### src/rtl/timing_imp_pkg.sv
// timing_imp_pkg: shared types and constants for the timing impairment sequencer
package timing_imp_pkg;
    localparam int SEG_OFF_W   = 16;
    localparam int SEG_DRIFT_W = 32;
    localparam int SEG_LEN_W   = 24;
    localparam logic [15:0] LFSR_SEED = 16'hACE1;
    localparam logic [15:0] LFSR_TAPS = 16'hB400;
    typedef enum logic [1:0] {IDLE, RUN, DONE} state_t;
    typedef struct packed {
        logic [SEG_OFF_W-1:0]   offset;
        logic [SEG_DRIFT_W-1:0] drift;
        logic [SEG_LEN_W-1:0]   len;
        logic                   reload;
    } seg_t;
endpackage

### src/rtl/timing_impairment_sequencer_lfsr.sv
// imp_lfsr16: 16-bit Galois right-shift LFSR; ports: clk, reset, en (advance), state (current value)
module imp_lfsr16
    import timing_imp_pkg::*;
(
    input  logic        clk,
    input  logic        reset,
    input  logic        en,
    output logic [15:0] state
);
    logic [15:0] state_q, state_d;
    always_comb state_d = en ? ((state_q >> 1) ^ (state_q[0] ? LFSR_TAPS : 16'h0)) : state_q;
    always_ff @(posedge clk or posedge reset)
        if (reset) state_q <= LFSR_SEED;
        else       state_q <= state_d;
    assign state = state_q;
endmodule

### src/rtl/timing_impairment_sequencer.sv
// timing_impairment_sequencer: steps a segment table to emit one fractional offset mu per sample
// ports: cfg_* table write, num_seg_m1/loop_en/jitter_shift profile control, start/stop/sample_en,
//        mu_out/mu_valid result, seg_idx/seg_start/busy/done status
module timing_impairment_sequencer
    import timing_imp_pkg::*;
#(
    parameter int NUM_SEG = 8,
    parameter int MU_W    = 16,
    parameter int ACC_W   = 32,
    parameter int LEN_W   = 24
) (
    input  logic                       clk,
    input  logic                       reset,
    input  logic                       cfg_we,
    input  logic [$clog2(NUM_SEG)-1:0] cfg_addr,
    input  logic [MU_W-1:0]            cfg_offset,
    input  logic [ACC_W-1:0]           cfg_drift,
    input  logic [LEN_W-1:0]           cfg_len,
    input  logic                       cfg_reload,
    input  logic [$clog2(NUM_SEG)-1:0] num_seg_m1,
    input  logic                       loop_en,
    input  logic [3:0]                 jitter_shift,
    input  logic                       start,
    input  logic                       stop,
    input  logic                       sample_en,
    output logic [MU_W-1:0]            mu_out,
    output logic                       mu_valid,
    output logic [$clog2(NUM_SEG)-1:0] seg_idx,
    output logic                       seg_start,
    output logic                       busy,
    output logic                       done
);
    localparam int IW = $clog2(NUM_SEG);
    seg_t tbl_q [NUM_SEG];
    seg_t tbl_d [NUM_SEG];
    seg_t cur;
    state_t state_q, state_d;
    logic [ACC_W-1:0] acc_q, acc_d, drift_q, drift_d;
    logic [LEN_W-1:0] cnt_q, cnt_d;
    logic [MU_W-1:0] mu_q, mu_d, jit;
    logic mu_valid_q, mu_valid_d, seg_start_q, seg_start_d;
    logic [IW-1:0] seg_idx_q, seg_idx_d, ld_idx;
    logic [15:0] lfsr;
    logic signed [MU_W-1:0] lfsr_ext, jit_sh;
    logic emit, seg_last, ld;

    imp_lfsr16 u_lfsr (.clk(clk), .reset(reset), .en(emit), .state(lfsr));

    // kept separate from the mux so the shift stays arithmetic
    assign lfsr_ext = MU_W'($signed(lfsr));
    assign jit_sh   = lfsr_ext >>> jitter_shift;
    assign jit      = (jitter_shift == 4'd0) ? '0 : jit_sh;

    assign emit     = !stop && state_q == RUN && sample_en;
    assign seg_last = emit && cnt_q == LEN_W'(1);

    // a segment load happens on start, or on the last sample of a segment so no sample is skipped
    always_comb begin
        ld = 1'b0;
        ld_idx = '0;
        if (!stop && state_q != RUN) ld = start;
        else if (seg_last) begin
            ld = (seg_idx_q != num_seg_m1) || loop_en;
            ld_idx = (seg_idx_q != num_seg_m1) ? seg_idx_q + IW'(1) : '0;
        end
    end
    assign cur = tbl_q[ld_idx];

    always_comb begin
        state_d = state_q;
        if (stop) state_d = IDLE;
        else if (state_q != RUN) state_d = start ? RUN : state_q;
        else if (seg_last && seg_idx_q == num_seg_m1 && !loop_en) state_d = DONE;
    end

    always_comb begin
        tbl_d = tbl_q;
        if (cfg_we && int'(cfg_addr) < NUM_SEG) tbl_d[cfg_addr] = '{cfg_offset, cfg_drift, cfg_len, cfg_reload};
        acc_d = acc_q;
        cnt_d = cnt_q;
        drift_d = drift_q;
        mu_d = mu_q;
        mu_valid_d = 1'b0;
        seg_idx_d = seg_idx_q;
        seg_start_d = ld;
        if (emit) begin
            mu_d = acc_q[ACC_W-1 -: MU_W] + jit;
            mu_valid_d = 1'b1;
            acc_d = acc_q + drift_q;
            cnt_d = cnt_q - LEN_W'(1);
        end
        if (ld) begin
            seg_idx_d = ld_idx;
            cnt_d = (cur.len == '0) ? LEN_W'(1) : cur.len;
            drift_d = cur.drift;
            if (cur.reload) acc_d = {cur.offset, (ACC_W-MU_W)'(0)};
        end
    end

    always_ff @(posedge clk or posedge reset)
        if (reset) state_q <= IDLE;
        else       state_q <= state_d;

    always_ff @(posedge clk or posedge reset)
        if (reset) begin
            for (int i = 0; i < NUM_SEG; i++) tbl_q[i] <= '0;
            acc_q <= '0;
            cnt_q <= '0;
            drift_q <= '0;
            mu_q <= '0;
            mu_valid_q <= 1'b0;
            seg_idx_q <= '0;
            seg_start_q <= 1'b0;
        end else begin
            tbl_q <= tbl_d;
            acc_q <= acc_d;
            cnt_q <= cnt_d;
            drift_q <= drift_d;
            mu_q <= mu_d;
            mu_valid_q <= mu_valid_d;
            seg_idx_q <= seg_idx_d;
            seg_start_q <= seg_start_d;
        end

    assign mu_out    = mu_q;
    assign mu_valid  = mu_valid_q;
    assign seg_idx   = seg_idx_q;
    assign seg_start = seg_start_q;
    assign busy      = state_q == RUN;
    assign done      = state_q == DONE;
endmodule

### config.mk
export PLATFORM = ihp-sg13g2
export DESIGN_NAME = timing_impairment_sequencer
export DESIGN_NICKNAME = d
export VERILOG_FILES = /design/src/rtl/timing_imp_pkg.sv /design/src/rtl/timing_impairment_sequencer_lfsr.sv /design/src/rtl/timing_impairment_sequencer.sv
export SDC_FILE = /design/constraint.sdc
export NUM_CORES = 2
export LEC_CHECK = 0
export BUFFER_PORTS_ARGS = -buffer_cell sg13g2_buf_1
export CAP_MARGIN = 20
export CORE_MARGIN = 17
export CORE_UTILIZATION = 50
export CTS_CLUSTER_DIAMETER = 100
export DETAILED_ROUTE_END_ITERATION = 7
export PLACE_DENSITY = 0.71
export SLEW_MARGIN = 20
export SYNTH_ARGS = -nofsm -noshare
export SYNTH_HDL_FRONTEND = slang
export SYNTH_HIERARCHICAL = 1
export SYNTH_SLANG_ARGS = --single-unit
export TNS_END_PERCENT = 10
### constraint.sdc
create_clock -name clk -period 16.1 [get_ports clk]
set_input_delay 1.61 -clock clk [delete_from_list [all_inputs] [get_ports clk]]
set_output_delay 1.61 -clock clk [all_outputs]
set_load 0.005 [all_outputs]
* Yosys cells after proc, flatten, opt, wreduce, memory -nomap -nowiden *
Cells that the tools add are included.

word-level totals
  word-level logic and storage cells = 98
  input bits = 90
  register bits after elaboration = 711

cells by class
  shift operators = 1
  $add $sub $neg = 4
  multiplexer cells = 24
  $lt $le $gt $ge = 3
  bitwise operators = 3
  equal/unequal tests = 7
  reduce and logical (&&, ||, !) cells = 15

operators with widths
  operator                                                                       count
  584-bit bitwise mux                                                            1
  73-bit binary-select mux with 3-bit select                                     1
  73-bit demux with 3-bit select                                                 1
  73-bit two-way mux                                                             3
  32-bit two-way mux                                                             3
  24-bit two-way mux                                                             3
  32-bit adder                                                                   1
  16-bit two-way mux                                                             2
  24-bit by 1-bit == test with 1-bit output (second input constant)              1
  24-bit zero test                                                               1
  24-bit by 1-bit subtractor with 24-bit output (second input constant)          1
  16-bit adder                                                                   1
  16-bit by 4-bit >>> shifter with 16-bit output                                 1
  15-bit by 16-bit bitwise XOR with 16-bit output                                1
  3-bit two-way mux                                                              3
  4-bit >= comparator (second input constant)                                    2
  2-bit two-way mux                                                              4
  3-bit inverter with 4-bit output                                               2
  1-bit logical AND                                                              7
  4-bit zero test                                                                1
  4-bit by 1-bit less-than comparator with 1-bit output (second input constant)  1
  3-bit by 1-bit adder with 3-bit output (second input constant)                 1
  3-bit == test                                                                  1
  1-bit two-way mux                                                              3
  other kinds (10)                                                               11

* Logic depth before layout (Yosys ltp) *
  depth in word-level cells = 13
  mapped depth = 20
  depth with buffers taken out = 16

* By module *
Netlist, hierarchy kept.

by module, submodules not included
  module                       area each (um^2)  cells each  instances
  timing_impairment_sequencer  62760.1           2738        1
  imp_lfsr16                   1320.9            57          1

* Least setup slack after synthesis *
OpenSTA, ideal clock, no wires.

  kind = input -> register
  from = input port jitter_shift[1]
  to = register mu_q[15] (netlist: mu_out[15])
  buffers on the path = 2
  arrival = 3595 ps
  setup time = 128 ps
  cell stages on the path = 16
  slack = 12376 ps
  path through = inv_1 -> buf_1 -> mux4_1 -> a221oi_1 -> a21oi_1 -> or3_1 -> nand4_1 -> a22oi_1 -> buf_2 -> o21ai_1 -> nand3_1 -> a21oi_1 -> nor2_1 -> mux2_1 -> xnor2_1 -> o21ai_1

on the way
  longest elaborated chain between the ends = 3

ends and longest elaborated chain
  item                                                                               RTL line                                                              text
  from (decl)                                                                        timing_impairment_sequencer.sv:22                                     input logic [3:0] jitter_shift,
  16-bit by 4-bit >>> shifter with 16-bit output or 4-bit zero test (tied branches)  timing_impairment_sequencer.sv:51, timing_impairment_sequencer.sv:52
  16-bit two-way mux *                                                               timing_impairment_sequencer.sv:52                                     assign jit = (jitter_shift == 4'd0) ? '0 : jit_sh;
  16-bit adder *                                                                     timing_impairment_sequencer.sv:87                                     mu_d = acc_q[ACC_W-1 -: MU_W] + jit;
  to (signal assigned)                                                               timing_impairment_sequencer.sv:119                                    mu_q <= mu_d;
  to (decl)                                                                          timing_impairment_sequencer.sv:40                                     logic [MU_W-1:0] mu_q, mu_d, jit;

Every way passes the cells marked *; elsewhere a longest branch is shown, timed or not.
A chain may end at the register's enable or synchronous reset.

* Worst setup path after layout *
  from = input port stop
  to = register drift_q[14]

on the way
  longest elaborated chain between the ends = 10

ends and longest elaborated chain
  item                                                    RTL line                                                              text
  from (decl)                                             timing_impairment_sequencer.sv:24                                     input logic stop,
  1-bit zero test *                                       timing_impairment_sequencer.sv:54, timing_impairment_sequencer.sv:61
  1-bit logical AND (2 in a row)                          timing_impairment_sequencer.sv:54                                     assign emit = !stop && state_q == RUN && sample_en;
  1-bit logical AND                                       timing_impairment_sequencer.sv:55                                     assign seg_last = emit && cnt_q == LEN_W'(1);
  3-bit two-way mux                                       timing_impairment_sequencer.sv:62                                     else if (seg_last) begin
  3-bit two-way mux                                       timing_impairment_sequencer.sv:61                                     if (!stop && state_q != RUN) ld = start;
  3-bit inverter with 4-bit output (implied by the code)  timing_impairment_sequencer.sv:67                                     assign cur = tbl_q[ld_idx];
  73-bit binary-select mux with 3-bit select              timing_impairment_sequencer.sv:67
  73-bit two-way mux (implied by the code) (2 in a row)   timing_impairment_sequencer.sv:67
  to (signal assigned)                                    timing_impairment_sequencer.sv:118                                    drift_q <= drift_d;
  to (decl)                                               timing_impairment_sequencer.sv:38                                     logic [ACC_W-1:0] acc_q, acc_d, drift_q, drift_d;

Every way passes the cells marked *; elsewhere a longest branch is shown, timed or not. The select of a mux whose other input is x is not followed.

==> impl_metrics.json <==
{
  "status": "finished with violations",
  "violations": "max-fanout violations",
  "cts_buffers": 106,
  "slew-limit-headroom": 0.680,
  "portBuffers": 112,
  "synth-xor-area-share": 0.0251,
  "wl_per_cell_um": 39.6,
  "synth.cell_area_um2": 64100,
  "synth_compound_area_frac": 0.0439,
  "grt_max_degree": 17,
  "root_buffer": "buf_16",
  "grt_pass1_vias": 23800,
  "syn-num-nets": 2885,
  "min_to": "u_lfsr/state[4]$_DFFE_PP0P_",
  "place.gp.congestion": 0.484,
  "grt_usage": 0.100,
  "synth_comb_area_leader": "multiplexers",
  "rsz0062_at_grt": "false",
  "hpwl_um": 89300,
  "synth-seq-area-share": 0.544,
  "comb_power_share": 0.136,
  "syn_to_final_growth_pct": 8.69,
  "cp-end-kind": "flop",
  "p_int_mw": 4.36,
  "clock_latency_ns": 0.37,
  "drv_fanout": 1,
  "placedCellCount": 2912,
  "cts_tree": "done",
  "period_needed_ns": 4.74,
  "cp_data_required_time_ns": 16.31,
  "min_from": "u_lfsr/state[5]$_DFFE_PP1P_",
  "setup_tns_ns": 0,
  "worstMarginPinSlew_ns": 0.802,
  "timing.rr.end": "drift_q[14]$_DFFE_PP0P_",
  "fin_skew_ns": 0.0387,
  "cts.path.max_buffers": 3,
  "vias": 22200,
  "clk_pin_slew_ns": 0.02,
  "clockPowerShare": 0.285,
  "critPathArrivalTime_ns": 4.95,
  "ant_nets": 0,
  "reg2reg_depth": 15,
  "num_tap_cells": 0,
  "core_region_area_um2": 127000,
  "drt-pass1-iter-count": 5,
  "h-tree-depth": 4,
  "path_max_fanout": 8,
  "fp.dieH_um": 392,
  "syn_area_per_cell_um2": 22.9,
  "cts.sinks": 711,
  "row_count": 94,
  "grt-ovfl-total": 0,
  "startpoint_type": "input pin",
  "ir_worst_vdd_v": 0.00143,
  "min_path_type": "flop to flop",
  "initial_core_util": 0.504,
  "grt_pass1_wl_um": 182000,
  "final_core_util": 0.548,
  "final_common_cell": "mux2_1",
  "cts_resized": 0,
  "total_leakage_power_nw": 4150,
  "wl_um": 120000,
  "synthMuxAreaShare": 0.277,
  "drive_above_1_share": 0.0440,
  "max-cap-violations": 0,
  "crit_type": "input pin to flop",
  "whs_path_depth": 1,
  "p_sw_frac": 0.193,
  "n_fill_cell": 6190,
  "postCtsHoldBufs": 0,
  "p_per_area_nw_per_um2": 77.6,
  "ys_types": 36,
  "yosys.area_share.simple": 0.0632,
  "fmax_mhz": 211,
  "p_sw_mw": 1.04,
  "timing.rr.start": "state_q[0]$_DFFE_PP0P_",
  "diodes": 0,
  "die_w_um": 392,
  "hold_viol": 0,
  "die_area_um2": 154000,
  "ys_warn_count": 4,
  "synth_seq_cells": 711,
  "slew_violations": 0,
  "fin_crit_sh": 0.294,
  "drc": 0,
  "finalSetupViolCount": 0,
  "routed_via_density": 7.33,
  "antenna_found_initial": 0,
  "final_cell_mix": "mux2_1 (717), dfrbpq_1 (711), buf_1 (438)",
  "rrSetupSlack_ns": 12.23,
  "cts_setup_buffers": 0,
  "syn_inst": 2795,
  "seqPwrFrac": 0.580,
  "synth_flop_cell": "dfrbpq_1",
  "io_pins": 113,
  "final_cells": 3026,
  "nNetsFinal": 3110,
  "drtIter0Drc": 1106
}
==> how the worst max path moves through the flow <==
stage / from / endpoint / cells after the start
floorplan: reset / acc_q[0]$_DFF_PP0_ / 1
global placement: stop / drift_q[14]$_DFFE_PP0P_ / 14
detailed placement: stop / drift_q[14]$_DFFE_PP0P_ / 14
CTS: stop / drift_q[14]$_DFFE_PP0P_ / 14
global route: stop / drift_q[14]$_DFFE_PP0P_ / 14
finish: stop / drift_q[14]$_DFFE_PP0P_ / 14
==> kinds of logic after synthesis <==
logic type             after synthesis
multiplexers                       845
AND/OR/NAND/NOR                    475
buffers and inverters              368
flip-flops                         711
XOR/XNOR                           111
AO/OA/AOI/OAI                      285
==> synthesized netlist by cell type, types with 2 or more instances <==
library cell  instances  area, µm²
buf_2                33        299
mux2_2                6        120
nor3_1               28        254
dfrbpq_1            711      34800
nor4_1               14        152
nand4_1               6       65.3
xor2_1               24        348
a221oi_1             12        174
xnor2_1              87       1260
or3_1                 4       50.8
nor2b_1              15        136
buf_4                17        247
inv_1                47        256
o21ai_1             163       1480
and3_1                5       63.5
nand2b_1             64        581
nor2_1              136        987
buf_1               261       1890
a22oi_1              49        532
mux2_1              717      13000
nor4_2                4       87.1
buf_8                 7        165
or2_1                15        136
buf_16                3        136
nand3_1              22        200
and4_1                3       43.5
or4_1                 4       58.1
nand3b_1              4       50.8
a21o_1               18        229
nand2_1             113        820
a21oi_1              41        372
nor2_2                7       76.2
mux4_1              122       4650
and2_1               30        272
a21oi_2               2       29.0
==> layer usage <==
metal / share of wire / global-route usage / wire length [µm]
Metal2: 0.51 / 0.239 / 61300
Metal3: 0.46 / 0.167 / 55300
Metal4: 0.026 / 0.00234 / 3120
Metal5: 0.000067 / 0 / 8
==> area by class of cell <==
| cell class | count | area [µm²] | share of cell area |
|---|---|---|---|
| Clock buffer | 113 | 5130 | 0.0736 |
| Clock inverter | 1 | 5.44 | 0.0000781 |
| Inverter | 47 | 256 | 0.00367 |
| Multi-Input combinational cell | 1716 | 26300 | 0.377 |
| Sequential cell | 711 | 34800 | 0.500 |
| Timing Repair Buffer | 438 | 3180 | 0.0456 |
==> power groups by stage <==
stage | registers [mW] | logic (mW) | clock network [mW]
after detailed placement | 3.15 | 0.725 | 0
after floorplan | 3.15 | 0.650 | 0
final | 3.13 | 0.733 | 1.54
after global routing | 3.17 | 0.804 | 1.60
after CTS | 3.13 | 0.732 | 1.54
after global placement | 3.13 | 0.703 | 0
==> registers in the layout (all words and copies together) (netlist names) <==
| signal | flops |
|---|---|
| acc_q | 32 |
| cnt_q | 24 |
| drift_q | 32 |
| mu_out | 16 |
| mu_valid | 1 |
| seg_idx | 3 |
| seg_start | 1 |
| state_q | 2 |
| tbl_q | 584 |
| u_lfsr/state | 16 |
==> through the flow <==
step / total power, mW / hold slack, ns / area, µm² / setup WS [ns]
2_1_floorplan: 3.80 / 0.251 / 64100 / 2.63
3_3_place_gp: 3.84 / 0.260 / 64500 / 11.24
3_5_place_dp: 3.87 / 0.264 / 64500 / 11.10
4_1_cts: 5.41 / 0.270 / 69700 / 11.53
5_1_grt: 5.58 / 0.281 / 69700 / 11.17
6_report: 5.41 / 0.267 / 69700 / 11.36
==> worst max-delay path: stages <==
cell and delay, ns:
buf_1 0.08, nand3b_1 0.50, inv_1 0.13, nand3_1 0.14, nor4_1 0.22, and2_1 0.20
and2_1 0.27, buf_1 0.33, buf_1 0.32, buf_1 0.32, buf_1 0.35, mux4_1 0.31
a22oi_1 0.10, o21ai_1 0.07
(Power assumes the default switching activity.)
